This run uses the ASAP7 PDK with modified .lib files. The gates' delay, capacitance and power values were changed, so the results differ from those of the original ASAP7. The other PDK files (.lef, .gds, wire RC) are unchanged.

<file path="config.mk">
export PLATFORM = asap7
export DESIGN_NAME = dual_chan_merge
export DESIGN_NICKNAME = d
export VERILOG_FILES = /design/src/rtl/dual_chan_merge.sv
export SDC_FILE = /design/constraint.sdc
export NUM_CORES = 1
export LEC_CHECK = 0
export ABC_AREA = 1
export BC_NLDM_LIB_FILES = /design/modified/asap7sc7p5t_AO_RVT_FF_nldm_211120.lib /design/modified/asap7sc7p5t_INVBUF_RVT_FF_nldm_220122.lib /design/modified/asap7sc7p5t_OA_RVT_FF_nldm_211120.lib /design/modified/asap7sc7p5t_SIMPLE_RVT_FF_nldm_211120.lib /design/modified/asap7sc7p5t_SEQ_RVT_FF_nldm_220123.lib
export BUFFER_PORTS_ARGS = -buffer_cell BUFx2_ASAP7_75t_R
export CAP_MARGIN = 20
export CORE_MARGIN = 1
export CORE_UTILIZATION = 35
export CORNER = BC
export CTS_BUF_LIST = BUFx2_ASAP7_75t_R BUFx4_ASAP7_75t_R BUFx8_ASAP7_75t_R
export CTS_CLUSTER_DIAMETER = 30
export DETAILED_ROUTE_END_ITERATION = 8
export GPL_ROUTABILITY_DRIVEN = 1
export MAX_ROUTING_LAYER = M5
export PLACE_DENSITY = 0.55
export SLEW_MARGIN = 20
export SYNTH_ARGS = -nofsm -noshare
export SYNTH_HDL_FRONTEND = slang
export SYNTH_HIERARCHICAL = 1
export SYNTH_MINIMUM_KEEP_SIZE = 0
export SYNTH_SLANG_ARGS = --single-unit
</file>
<file path="constraint.sdc">
# times in ps, capacitances in fF
create_clock -name clk -period 670 [get_ports clk]
set_input_delay 0 -clock clk [delete_from_list [all_inputs] [get_ports clk]]
set_output_delay 0 -clock clk [all_outputs]
set_load 2 [all_outputs]
</file>
<file path="src/rtl/dual_chan_merge.sv">
// Two-channel merge: per-channel FIFOs drained by a round-robin arbiter into
// one registered output word tagged with its source channel.

module dual_chan_merge_fifo #(
  parameter int DATA_W     = 8,
  parameter int FIFO_DEPTH = 4
) (
  input  logic                          clk,
  input  logic                          rst_n,
  input  logic                          push_valid,
  input  logic [DATA_W-1:0]             push_data,
  input  logic                          pop,
  output logic                          ready,
  output logic                          nonempty,
  output logic [DATA_W-1:0]             head,
  output logic [$clog2(FIFO_DEPTH):0]   level
);

  localparam int AW = $clog2(FIFO_DEPTH);
  localparam int LW = AW + 1;

  logic [DATA_W-1:0] mem [FIFO_DEPTH];
  logic [AW-1:0]     wr_ptr;
  logic [AW-1:0]     rd_ptr;
  logic [LW-1:0]     lvl;
  logic              push;

  assign ready    = (lvl != LW'(FIFO_DEPTH));
  assign nonempty = (lvl != '0);
  assign push     = push_valid && ready;
  assign head     = mem[rd_ptr];
  assign level    = lvl;

  // Storage carries no reset: emptiness is tracked purely by the pointers/level.
  always_ff @(posedge clk) begin
    if (push) mem[wr_ptr] <= push_data;
  end

  // Pointers wrap naturally because the depth is a power of two.
  always_ff @(posedge clk or negedge rst_n) begin
    if (!rst_n) begin
      wr_ptr <= '0;
      rd_ptr <= '0;
      lvl    <= '0;
    end else begin
      if (push) wr_ptr <= wr_ptr + AW'(1);
      if (pop)  rd_ptr <= rd_ptr + AW'(1);
      case ({push, pop})
        2'b10:   lvl <= lvl + LW'(1);
        2'b01:   lvl <= lvl - LW'(1);
        default: lvl <= lvl;
      endcase
    end
  end

endmodule

module dual_chan_merge #(
  parameter int DATA_W     = 8,
  parameter int FIFO_DEPTH = 4
) (
  input  logic                          clk,
  input  logic                          rst_n,
  input  logic                          sig_a_valid,
  input  logic [DATA_W-1:0]             sig_a_data_in,
  output logic                          sig_a_ready,
  input  logic                          sig_b_valid,
  input  logic [DATA_W-1:0]             sig_b_data_in,
  output logic                          sig_b_ready,
  output logic                          out_valid,
  output logic [DATA_W-1:0]             out_data,
  output logic                          out_src,
  input  logic                          out_ready,
  output logic [$clog2(FIFO_DEPTH):0]   sig_a_level,
  output logic [$clog2(FIFO_DEPTH):0]   sig_b_level
);

  logic              ne_a;
  logic              ne_b;
  logic [DATA_W-1:0] head_a;
  logic [DATA_W-1:0] head_b;
  logic              load;
  logic              sel_b;
  logic              pop_a;
  logic              pop_b;

  logic              vld_p0;
  logic [DATA_W-1:0] data_p0;
  logic              src_p0;
  logic              last_src;

  dual_chan_merge_fifo #(.DATA_W(DATA_W), .FIFO_DEPTH(FIFO_DEPTH)) u_fifo_a (
    .clk        (clk),
    .rst_n      (rst_n),
    .push_valid (sig_a_valid),
    .push_data  (sig_a_data_in),
    .pop        (pop_a),
    .ready      (sig_a_ready),
    .nonempty   (ne_a),
    .head       (head_a),
    .level      (sig_a_level)
  );

  dual_chan_merge_fifo #(.DATA_W(DATA_W), .FIFO_DEPTH(FIFO_DEPTH)) u_fifo_b (
    .clk        (clk),
    .rst_n      (rst_n),
    .push_valid (sig_b_valid),
    .push_data  (sig_b_data_in),
    .pop        (pop_b),
    .ready      (sig_b_ready),
    .nonempty   (ne_b),
    .head       (head_b),
    .level      (sig_b_level)
  );

  // B wins when it is the only source, or on a tie when A was served last.
  assign load  = (!vld_p0 || out_ready) && (ne_a || ne_b);
  assign sel_b = ne_b && (!ne_a || !last_src);
  assign pop_a = load && !sel_b;
  assign pop_b = load && sel_b;

  // Stage p0: registered merged output word
  always_ff @(posedge clk or negedge rst_n) begin
    if (!rst_n) begin
      vld_p0   <= 1'b0;
      data_p0  <= '0;
      src_p0   <= 1'b0;
      last_src <= 1'b1;
    end else if (load) begin
      vld_p0   <= 1'b1;
      data_p0  <= sel_b ? head_b : head_a;
      src_p0   <= sel_b;
      last_src <= sel_b;
    end else if (out_ready) begin
      vld_p0   <= 1'b0;
    end
  end

  assign out_valid = vld_p0;
  assign out_data  = data_p0;
  assign out_src   = src_p0;

endmodule
</file>
<file path="asap7_excerpts/config.mk">
# Some lines of asap7/config.mk
# The design's config.mk overrides what is set with ?=.
export DONT_USE_CELLS          = *x1p*_ASAP7* *xp*_ASAP7*
export DONT_USE_CELLS          += SDF* ICG*
export IO_PLACER_H             ?= M4
export IO_PLACER_V             ?= M5
export MIN_ROUTING_LAYER       ?= M2
export MIN_CLK_ROUTING_LAYER   ?= M4
export MAX_ROUTING_LAYER       ?= M7
</file>
<file path="asap7_excerpts/tech.lef">
# Some lines of asap7/lef/asap7_tech_1x_201209.lef
LAYER M1
  TYPE ROUTING ;
  DIRECTION VERTICAL ;
  PITCH 0.036 ;
  WIDTH 0.018 ;
END M1
LAYER M2
  TYPE ROUTING ;
  DIRECTION HORIZONTAL ;
  WIDTH 0.018 ;
  PITCH 0.045 0.036 ;
END M2
LAYER M3
  TYPE ROUTING ;
  DIRECTION VERTICAL ;
  PITCH 0.036 ;
  WIDTH 0.018 ;
END M3
LAYER M4
  TYPE ROUTING ;
  DIRECTION HORIZONTAL ;
  PITCH 0.048 ;
  WIDTH 0.024 ;
END M4
LAYER M5
  TYPE ROUTING ;
  DIRECTION VERTICAL ;
  PITCH 0.048 ;
  WIDTH 0.024 ;
END M5
LAYER M6
  TYPE ROUTING ;
  DIRECTION HORIZONTAL ;
  PITCH 0.064 ;
  WIDTH 0.032 ;
END M6
LAYER M7
  TYPE ROUTING ;
  DIRECTION VERTICAL ;
  PITCH 0.064 ;
  WIDTH 0.032 ;
  TYPE ROUTING ;
  DIRECTION VERTICAL ;
END M7
# Some lines of asap7/lef/asap7sc7p5t_28_R_1x_220121a.lef
SITE asap7sc7p5t
  CLASS CORE ;
  SIZE 0.054 BY 0.270 ;
END asap7sc7p5t
</file>
<file path="asap7_excerpts/setRC.tcl">
# Some lines of asap7/setRC.tcl
# kohm/um and fF/um, for estimates until the routed wires are extracted.
set_layer_rc -layer M2 -resistance 4.62311E-02 -capacitance 1.84542E-01
set_layer_rc -layer M3 -resistance 3.63251E-02 -capacitance 1.53955E-01
set_layer_rc -layer M4 -resistance 2.03083E-02 -capacitance 1.89434E-01
set_layer_rc -layer M5 -resistance 1.93005E-02 -capacitance 1.71593E-01
set_layer_rc -layer M6 -resistance 1.18619E-02 -capacitance 1.76146E-01
set_layer_rc -layer M7 -resistance 1.25311E-02 -capacitance 1.47030E-01
set_wire_rc -signal -resistance 3.23151E-02 -capacitance 1.73323E-01
set_wire_rc -clock -resistance 5.13971E-02 -capacitance 1.44549E-01
</file>
<file path="asap7_excerpts/modified/cells.lib">
/* modified .lib: these are not the original PDK's values */
/* Excerpt of the modified library that the flow read. It holds, for a selection of cell families,
   the type with the most instances after synthesis. It also covers part of the worst setup path
   after layout. Some of that path's arcs have their delay table, with only the index points near
   the path's slews and loads. The other tables are samples, cut to their first index points. All
   files have the units and conditions of the first. Other cells, attributes and tables are omitted.
   */
/* /design/modified/asap7sc7p5t_AO_RVT_FF_nldm_211120.lib (modified) */
library (asap7sc7p5t_AO_RVT_FF_nldm_211120) {
  delay_model : table_lookup;
  capacitive_load_unit (1,ff);
  leakage_power_unit : "1pW";
  time_unit : "1ps";
  voltage_unit : "1V";
  input_threshold_pct_fall : 50;
  input_threshold_pct_rise : 50;
  nom_voltage : 0.77;
  output_threshold_pct_fall : 50;
  output_threshold_pct_rise : 50;
  slew_lower_threshold_pct_fall : 10;
  slew_lower_threshold_pct_rise : 10;
  slew_upper_threshold_pct_fall : 90;
  slew_upper_threshold_pct_rise : 90;
  lu_table_template (delay_template_7x7_x1) {
    variable_1 : input_net_transition;
    variable_2 : total_output_net_capacitance;
  }
  power_lut_template (power_template_7x7_x1) {
    variable_1 : input_transition_time;
    variable_2 : total_output_net_capacitance;
  }
  cell (AOI211x1_ASAP7_75t_R) {
    area : 0.17496;
    pin (Y) {
      direction : output;
      function : "(!A1 * !B * !C) + (!A2 * !B * !C)";
      max_capacitance : 46.08;
      timing () {
        related_pin : "A2";
        timing_sense : negative_unate;
        timing_type : combinational;
        cell_fall (delay_template_7x7_x1) {
          index_1 ("40, 80");
          index_2 ("11.52, 23.04");
          values ( \
            "76.922, 130.301", \
            "91.4683, 145.437" \
          );
        }
      }
    }
    pin (A1) {
      direction : input;
      capacitance : 0.79672;
    }
    pin (A2) {
      direction : input;
      capacitance : 0.86739;
    }
    pin (B) {
      direction : input;
      capacitance : 0.848314;
    }
    pin (C) {
      direction : input;
      capacitance : 0.921922;
    }
  }
  cell (AOI21x1_ASAP7_75t_R) {
    area : 0.11664;
    leakage_power () {
      value : 82.4085;
    }
    pin (Y) {
      direction : output;
      function : "(!A1 * !B) + (!A2 * !B)";
      max_capacitance : 23.04;
      internal_power () {
        related_pin : "B";
        when : "(!A1 * !A2)";
        rise_power (power_template_7x7_x1) {
          index_1 ("5, 10");
          index_2 ("0.36, 0.72");
          values ( \
            "0.263088, 0.266961", \
            "0.258661, 0.260809" \
          );
        }
      }
    }
    pin (A1) {
      direction : input;
      capacitance : 1.07862;
    }
    pin (A2) {
      direction : input;
      capacitance : 0.9481;
    }
    pin (B) {
      direction : input;
      capacitance : 1.08021;
    }
  }
}
/* /design/modified/asap7sc7p5t_INVBUF_RVT_FF_nldm_220122.lib (modified) */
library (asap7sc7p5t_INVBUF_RVT_FF_nldm_211120) {
  lu_table_template (delay_template_7x7_x1) {
    variable_1 : input_net_transition;
    variable_2 : total_output_net_capacitance;
  }
  cell (BUFx2_ASAP7_75t_R) {
    area : 0.0729;
    leakage_power () {
      value : 80.0203;
    }
    pin (Y) {
      direction : output;
      function : "A";
      max_capacitance : 92.16;
      timing () {
        related_pin : "A";
        timing_sense : positive_unate;
        timing_type : combinational;
        cell_rise (delay_template_7x7_x1) {
          index_1 ("5, 10, 20");
          index_2 ("1.44, 2.88");
          values ( \
            "20.6611, 24.3847", \
            "23.1438, 26.8579", \
            "27.5434, 31.2343" \
          );
        }
      }
    }
    pin (A) {
      direction : input;
      capacitance : 0.565501;
    }
  }
  cell (INVx1_ASAP7_75t_R) {
    area : 0.04374;
    leakage_power () {
      value : 49.2505;
    }
    pin (Y) {
      direction : output;
      function : "!A";
      max_capacitance : 46.08;
      timing () {
        related_pin : "A";
        timing_sense : negative_unate;
        timing_type : combinational;
        cell_rise (delay_template_7x7_x1) {
          index_1 ("40, 80, 160");
          index_2 ("2.88, 5.76, 11.52, 23.04");
          values ( \
            "27.2297, 38.8729, 58.2685, 96.5737", \
            "36.6535, 52.3282, 75.8107, 114.251", \
            "49.6045, 70.9925, 102.358, 149.372" \
          );
        }
      }
    }
    pin (A) {
      direction : input;
      capacitance : 0.738413;
    }
  }
}
/* /design/modified/asap7sc7p5t_OA_RVT_FF_nldm_211120.lib (modified) */
library (asap7sc7p5t_OA_RVT_FF_nldm_211120) {
  lu_table_template (delay_template_7x7_x1) {
    variable_1 : input_net_transition;
    variable_2 : total_output_net_capacitance;
  }
  cell (OAI21x1_ASAP7_75t_R) {
    area : 0.11664;
    leakage_power () {
      value : 67.7652;
    }
    pin (Y) {
      direction : output;
      function : "(!A1 * !A2) + (!B)";
      max_capacitance : 46.08;
      timing () {
        related_pin : "A1";
        timing_sense : negative_unate;
        timing_type : combinational;
        cell_rise (delay_template_7x7_x1) {
          index_1 ("5, 10");
          index_2 ("0.72, 1.44");
          values ( \
            "10.3688, 12.9745", \
            "12.4161, 14.9809" \
          );
        }
      }
    }
    pin (A1) {
      direction : input;
      capacitance : 1.38792;
    }
    pin (A2) {
      direction : input;
      capacitance : 1.20839;
    }
    pin (B) {
      direction : input;
      capacitance : 1.54436;
    }
  }
}
/* /design/modified/asap7sc7p5t_SIMPLE_RVT_FF_nldm_211120.lib (modified) */
library (asap7sc7p5t_SIMPLE_RVT_FF_nldm_250407) {
  lu_table_template (delay_template_7x7) {
    variable_1 : input_net_transition;
    variable_2 : total_output_net_capacitance;
  }
  power_lut_template (power_template_7x7) {
    variable_1 : input_transition_time;
    variable_2 : total_output_net_capacitance;
  }
  cell (AND3x1_ASAP7_75t_R) {
    area : 0.08748;
    cell_leakage_power : 56.7444;
    leakage_power () {
      value : 56.7444;
    }
    pin (Y) {
      direction : output;
      function : "(A * B * C)";
      max_capacitance : 46.08;
      timing () {
        related_pin : "A";
        timing_sense : positive_unate;
        timing_type : combinational;
        cell_rise (delay_template_7x7) {
          index_1 ("5, 10");
          index_2 ("0.72, 1.44");
          values ( \
            "24.693, 28.7062", \
            "26.6616, 30.6525" \
          );
        }
      }
    }
    pin (A) {
      direction : input;
      capacitance : 0.829719;
    }
    pin (B) {
      direction : input;
      capacitance : 0.777808;
    }
    pin (C) {
      direction : input;
      capacitance : 0.81968;
    }
  }
  cell (NAND2x1_ASAP7_75t_R) {
    area : 0.08748;
    cell_leakage_power : 79.5949;
    leakage_power () {
      value : 79.5949;
    }
    pin (Y) {
      direction : output;
      function : "(!A) + (!B)";
      max_capacitance : 46.08;
      timing () {
        related_pin : "B";
        timing_sense : negative_unate;
        timing_type : combinational;
        cell_rise (delay_template_7x7) {
          index_1 ("10, 20, 40");
          index_2 ("1.44, 2.88, 5.76");
          values ( \
            "15.0729, 21.1131, 32.8768", \
            "19.5168, 26.2425, 38.028", \
            "25.8248, 34.6543, 48.4675" \
          );
        }
      }
    }
    pin (A) {
      direction : input;
      capacitance : 1.15451;
    }
    pin (B) {
      direction : input;
      capacitance : 1.15619;
    }
  }
  cell (NOR2x1_ASAP7_75t_R) {
    area : 0.08748;
    cell_leakage_power : 35.3221;
    leakage_power () {
      value : 35.3221;
    }
    pin (Y) {
      direction : output;
      function : "(!A * !B)";
      max_capacitance : 46.08;
      internal_power () {
        related_pin : "B";
        rise_power (power_template_7x7) {
          index_1 ("5, 10, 20");
          index_2 ("0.72, 1.44, 2.88");
          values ( \
            "0.320527, 0.327935, 0.333892", \
            "0.312292, 0.318435, 0.32653", \
            "0.310836, 0.313953, 0.319116" \
          );
        }
      }
    }
    pin (A) {
      direction : input;
      capacitance : 0.969602;
    }
    pin (B) {
      direction : input;
      capacitance : 0.982729;
    }
  }
  cell (NOR2x2_ASAP7_75t_R) {
    area : 0.1458;
    pin (Y) {
      direction : output;
      function : "(!A * !B)";
      max_capacitance : 92.16;
      timing () {
        related_pin : "A";
        timing_sense : negative_unate;
        timing_type : combinational;
        cell_fall (delay_template_7x7) {
          index_1 ("20, 40");
          index_2 ("2.88, 5.76");
          values ( \
            "19.6602, 25.5007", \
            "25.3808, 32.9591" \
          );
        }
      }
    }
    pin (A) {
      direction : input;
      capacitance : 1.8764;
    }
    pin (B) {
      direction : input;
      capacitance : 1.98166;
    }
  }
  cell (TIEHIx1_ASAP7_75t_R) {
    area : 0.04374;
    cell_leakage_power : 1.07241;
    leakage_power () {
      value : 1.07241;
    }
    pin (H) {
      direction : output;
      function : "1";
    }
  }
  cell (XOR2x2_ASAP7_75t_R) {
    area : 0.16038;
    cell_leakage_power : 258.661;
    leakage_power () {
      value : 258.661;
    }
    pin (Y) {
      direction : output;
      function : "(A * !B) + (!A * B)";
      max_capacitance : 92.16;
      timing () {
        related_pin : "A";
        timing_sense : non_unate;
        timing_type : combinational;
        cell_rise (delay_template_7x7) {
          index_1 ("5, 10, 20");
          index_2 ("1.44, 2.88");
          values ( \
            "28.3998, 31.5782", \
            "30.2038, 33.3873", \
            "33.3412, 36.5274" \
          );
        }
      }
      timing () {
        related_pin : "B";
        timing_sense : non_unate;
        timing_type : combinational;
        cell_rise (delay_template_7x7) {
          index_1 ("80, 160, 320");
          index_2 ("1.44, 2.88");
          values ( \
            "47.4769, 50.6413", \
            "59.0272, 62.1976", \
            "76.9065, 80.1082" \
          );
        }
      }
    }
    pin (A) {
      direction : input;
      capacitance : 1.06553;
    }
    pin (B) {
      direction : input;
      capacitance : 1.15746;
    }
  }
}
/* /design/modified/asap7sc7p5t_SEQ_RVT_FF_nldm_220123.lib (modified) */
library (asap7sc7p5t_SEQ_RVT_FF_nldm_220123) {
  lu_table_template (delay_template_7x7) {
    variable_1 : input_net_transition;
    variable_2 : total_output_net_capacitance;
  }
  power_lut_template (passive_power_template_7x1) {
    variable_1 : input_transition_time;
  }
  cell (DFFASRHQNx1_ASAP7_75t_R) {
    area : 0.37908;
    pin (QN) {
      direction : output;
      function : "IQN";
      max_capacitance : 46.08;
      timing () {
        related_pin : "CLK";
        timing_sense : non_unate;
        timing_type : rising_edge;
        cell_fall (delay_template_7x7) {
          index_1 ("10, 20, 40");
          index_2 ("2.88, 5.76");
          values ( \
            "70.027, 83.9911", \
            "74.0937, 88.0585", \
            "80.0932, 94.0693" \
          );
        }
      }
    }
    pin (CLK) {
      direction : input;
      capacitance : 0.457868;
    }
    pin (D) {
      direction : input;
      capacitance : 0.56732;
    }
    pin (RESETN) {
      direction : input;
      capacitance : 0.730647;
    }
    pin (SETN) {
      direction : input;
      capacitance : 1.05966;
    }
    ff (IQN,IQNN) {
      clear : "!SETN";
      clocked_on : "CLK";
      next_state : "!D";
      preset : "!RESETN";
    }
  }
  cell (DFFHQNx1_ASAP7_75t_R) {
    area : 0.2916;
    leakage_power () {
      value : 123.572;
    }
    pin (QN) {
      direction : output;
      function : "IQN";
      max_capacitance : 46.08;
    }
    pin (CLK) {
      direction : input;
      capacitance : 0.475029;
      internal_power () {
        when : "(!D * !QN)";
        fall_power (passive_power_template_7x1) {
          index_1 ("5, 10");
          values ( \
            "0.459861, 0.456149" \
          );
        }
      }
    }
    pin (D) {
      direction : input;
      capacitance : 0.565429;
    }
    ff (IQN,IQNN) {
      clocked_on : "CLK";
      next_state : "!D";
    }
  }
}
</file>
(results with the modified .lib)
## Cells and area after synthesis, for the excerpt's cell types

Instances and area:

| cell type | count | total area (um^2) |
|---|---|---|
| AOI21x1 | 111 | 12.947 |
| INVx1 | 68 | 2.974 |
| DFFHQNx1 | 64 | 18.662 |
| NOR2x1 | 46 | 4.024 |
| NAND2x1 | 28 | 2.449 |
| DFFASRHQNx1 | 25 | 9.477 |
| BUFx2 | 12 | 0.875 |
| XOR2x2 | 11 | 1.764 |
| NOR2x2 | 11 | 1.604 |
| AOI211x1 | 8 | 1.400 |
| TIEHIx1 | 3 | 0.131 |
| OAI21x1 | 2 | 0.233 |
| AND3x1 | 2 | 0.175 |
| other types (12) | 102 | 10.848 |
| total | 493 | 67.564 |

## Slew, load and delay along the final worst setup path

Loads are pin plus wire capacitance. Wire resistance can move a delay away from a plain table lookup.

| launch | value |
|---|---|
| path type | reg-to-reg |
| clock arrival at the launching flip-flop | 80.8 ps |

Arcs:

| cell type | timing arc | edges | wire delay to the input (ps) | input transition (ps) | fanout | load (fF) | arc delay (ps) | arrival at the output (ps) |
|---|---|---|---|---|---|---|---|---|
| DFFASRHQNx1 | CLK -> QN | rise -> fall | 0.0 | 29.9 | 4 | 5.55 | 89.8 | 170.6 |
| INVx3 | A -> Y | fall -> rise | 0.4 | 59.0 | 2 | 2.51 | 17.5 | 188.4 |
| NOR2x2 | A -> Y | rise -> fall | 0.2 | 21.3 | 5 | 5.74 | 25.7 | 214.3 |
| NAND2x1 | B -> Y | fall -> rise | 0.6 | 31.9 | 3 | 3.18 | 32.4 | 247.4 |
| AOI211x1 | A2 -> Y | rise -> fall | 0.6 | 52.0 | 11 | 12.49 | 84.3 | 332.2 |
| INVx1 | A -> Y | fall -> rise | 1.1 | 148.9 | 5 | 5.82 | 68.5 | 401.8 |
| XOR2x2 | B -> Y | rise -> rise | 0.6 | 86.5 | 2 | 2.12 | 49.9 | 452.3 |
| XOR2x2 | A -> Y | rise -> rise | 0.1 | 14.8 | 1 | 0.64 | 29.9 | 482.3 |

| at the end point | value |
|---|---|
| arrival time | 482.4 ps |
| required time | 733.6 ps |
| slack | 251.2 ps |

(results with the modified .lib)
==> results.toml <==
[floorplan]
core_um2 = 190
die-area_um2 = 253
rows = 51
die_h_um = 15.9
start_util = 0.355
die_x_um = 15.9
pin_count = 39

[yosys]
synth_cell_types = 25
yosysSeqAreaShare = 0.416
synthCells = 493
yosysTopAreaCell = "DFFHQNx1"
synth_top_area_frac = 0.276
synth_seq_cells = 89
synth_area_per_cell_um2 = 0.137
synth_area_leaders = "DFFHQNx1, AOI21x1, DFFASRHQNx1"
syn_area_um2 = 67.6
yosysWarnings = 34

[cts]
clk_root_buffer_cell = "BUFx4"
cts_tree = "done"
cts_buffers = 9
clk_latency_ps = 82
cts_buffer_depth = 2
htreeDepth = 3
cts.clk_slew.worst_paths_ps = 30
cts-resized-gates = 0
clock_sinks = 89
postCtsSetupBuffers = 0

[power]
p_int_w = 0.000448
swShare = 0.518
power_density_mw_per_mm2 = 11600
p_leak_nw = 39.4
p_switching_w = 0.000481
seqPwrFrac = 0.356
pwr-share-clk = 0.097
peakVddDrop_mv = 2.25
combPwrFrac = 0.547

[detailed_routing]
avgRoutedWirePerCell_um = 1.65
routed_wl_mm = 1.22
drc_errors = 0
drt_iter0_drc = 70
drt-vias-per-instance = 5.97
firstDrtPassIters = 2
ant_nets = 0
vias = 4427

[setup_path]
cp-end-kind = "flip-flop"
path_max_fanout = 11
slowest_delay_ps = 90
slowest_stage = "DFFASRHQNx1"
critPathLaunchType = "flip-flop"
required_ps = 734
arrival_ps = 482
cp_common_cell = "XOR2x2"
worstSetupPathType = "flip-flop to flip-flop"
cp_cell_sequence = "INVx3, NOR2x2, NAND2x1, AOI211x1, INVx1, XOR2x2, XOR2x2"

[flow_run]
drv_cap = 0

[grt]
grt-busiest-layer = "M2"
use_m4 = 0.0176
grtUsagem2 = 0.145
grt_pass1_wl_mm = 2.02
grt_max_degree = 26
grt.overflow.total = 0
grt_use_total = 0.0824
grt_pass1_vias = 4363
use_m3 = 0.125

[timing]
post-route-min-period_ps = 419
fmax_mhz = 2390
holdWs_ps = 3.47
setup_viol = 0
hold_violations = 0
period_share = 0.625
maxSlewViolCount = 0
relSlewSlack = 0.367
rsz0062_at_grt = "no"
finalSetupTns_ps = 0
final.setup.worst_slack_ps = 251
worst_pin_slew_ps = 203
finalClockSkew_ps = 4.49

[layout]
diodes = 0
seq_area_um2 = 28.1
area_growth_pct = 18.7
multiInputGateArea_um2 = 33.5
layout-drive-gt1-share = 0.300
finalNetCount = 655
fill_cells = 979

[placed_design]
place.gp.congestion = 0.584
portBuffers = 38
dp_hpwl_um = 855
post-place-ws_ps = 260

[status]
status = "completed"

[min_path]
hold_class = "input pin to flip-flop"
metal layers:
metal  wire [um]  up-vias
M7             0        -
M6             0        0
M5            35        0
M4            71       30
M3           594      122
M2           518     2432
M1             -     1843
synth_stat cells, drive strengths merged:
master and number:
AND2 1, AND3 2, AO21 66, AOI21 111
AOI211 8, AOI22 2, BUF 19, DFFASRHQN 25
DFFHQN 64, INV 75, NAND2 45, NOR2 57
OAI21 2, TIEHI 3, XNOR2 2, XOR2 11
repair_timing:
action,in CTS,in global routing
hold endpoints to repair,107,1
hold buffers,86,1
endpoints found under the setup margin,0,0
critical path, delay by kind of cell (launching register included):
family	cells	cell delay [ps]
DFF	1	90
and+or+nand+nor	2	58
buffers and inverters	2	86
AOI/OAI and AO/OA	1	84
xor gates and xnor gates	2	80
cells by family (layout without fill, tap and decap cells):
kind of cell	after synthesis	count (layout)	share of synthesized area
XOR/XNOR	13	13	0.0309
other	3	25	0.00194
buffers and inverters	94	218	0.0850
flip-flops	89	89	0.416
AO/OA/AOI/OAI	189	189	0.306
AND/OR/NAND/NOR	105	105	0.160
worst paths after layout:
kind | slack [ps] | cells after the start | end | startpoint
max | 251 | 7 | u_fifo_a/level[0]$_DFFE_PN0P_ | u_fifo_b/level[1]$_DFFE_PN0P_
min | 3 | 6 | u_fifo_a/mem[1][6]$_DFFE_PP_ | sig_a_data_in[6]
max reg2reg | 251 | 7 | u_fifo_a/level[0]$_DFFE_PN0P_ | u_fifo_b/level[1]$_DFFE_PN0P_
min reg2reg | 51 | 1 | u_fifo_b/mem[2][1]$_DFFE_PP_ | u_fifo_b/mem[2][1]$_DFFE_PP_
max in group asynchronous | 590 | 5 | last_src$_DFFE_PN1P_ | rst_n
min in group asynchronous | 9 | 5 | out_src$_DFFE_PN0P_ | rst_n
registers in the layout (all words and copies together), names as in the netlist, 2 cells and up:
register	cells
u_fifo_a/level	3
u_fifo_b/rd_ptr	2
u_fifo_a/wr_ptr	2
u_fifo_b/mem	32
u_fifo_a/mem	32
u_fifo_b/level	3
u_fifo_a/rd_ptr	2
u_fifo_b/wr_ptr	2
out_data	8
power groups by stage:
| stage | Clock (W) | Combinational [W] | Sequential (W) |
|---|---|---|---|
| floorplan | 0 | 0.000452 | 0.000313 |
| global placement | 0 | 0.000491 | 0.000336 |
| detailed placement | 0 | 0.000497 | 0.000338 |
| CTS | 0.0000925 | 0.000513 | 0.000332 |
| global route | 0.0000986 | 0.000542 | 0.000339 |
| finish | 0.0000904 | 0.000508 | 0.000331 |
through the flow:
stage	utilization	instance area [um^2]	std cells	total power, W
final	0.421	80.2	741	0.000929
after floorplan	-	68.5	515	0.000765
after global placement	0.379	72.1	637	0.000828
after CTS	0.421	80.1	740	0.000938
after detailed placement	0.380	72.3	638	0.000835
after global routing	0.421	80.2	741	0.000979
area by class of cell:
type / instances / share of cell area
multi-input cells: 307 / 0.418
flip-flops and latches: 89 / 0.351
repair buffers: 127 / 0.117
inverters: 75 / 0.0440
well taps: 102 / 0.0371
clock buffers: 10 / 0.0136
tie cells: 25 / 0.0136
clock inverters: 6 / 0.00491
cell usage in the layout, fill, tap and decap left out, types with 2 or more instances in the layout:
cell         count
NAND2x1         28
AND3x1           2
INVx1           68
BUFx4            9
NOR2x2          11
AOI22x1          2
DFFHQNx1        64
AO21x1          66
INVx5            2
TIEHIx1         25
XNOR2x2          2
DFFASRHQNx1     25
NOR2x1          46
AOI211x1         8
XOR2x2          11
AOI21x1        111
INVx3            5
BUFx2          125
NAND2x2         17
INVx2            5
OAI21x1          2
No activity file was read; power rests on OpenSTA's default activity.
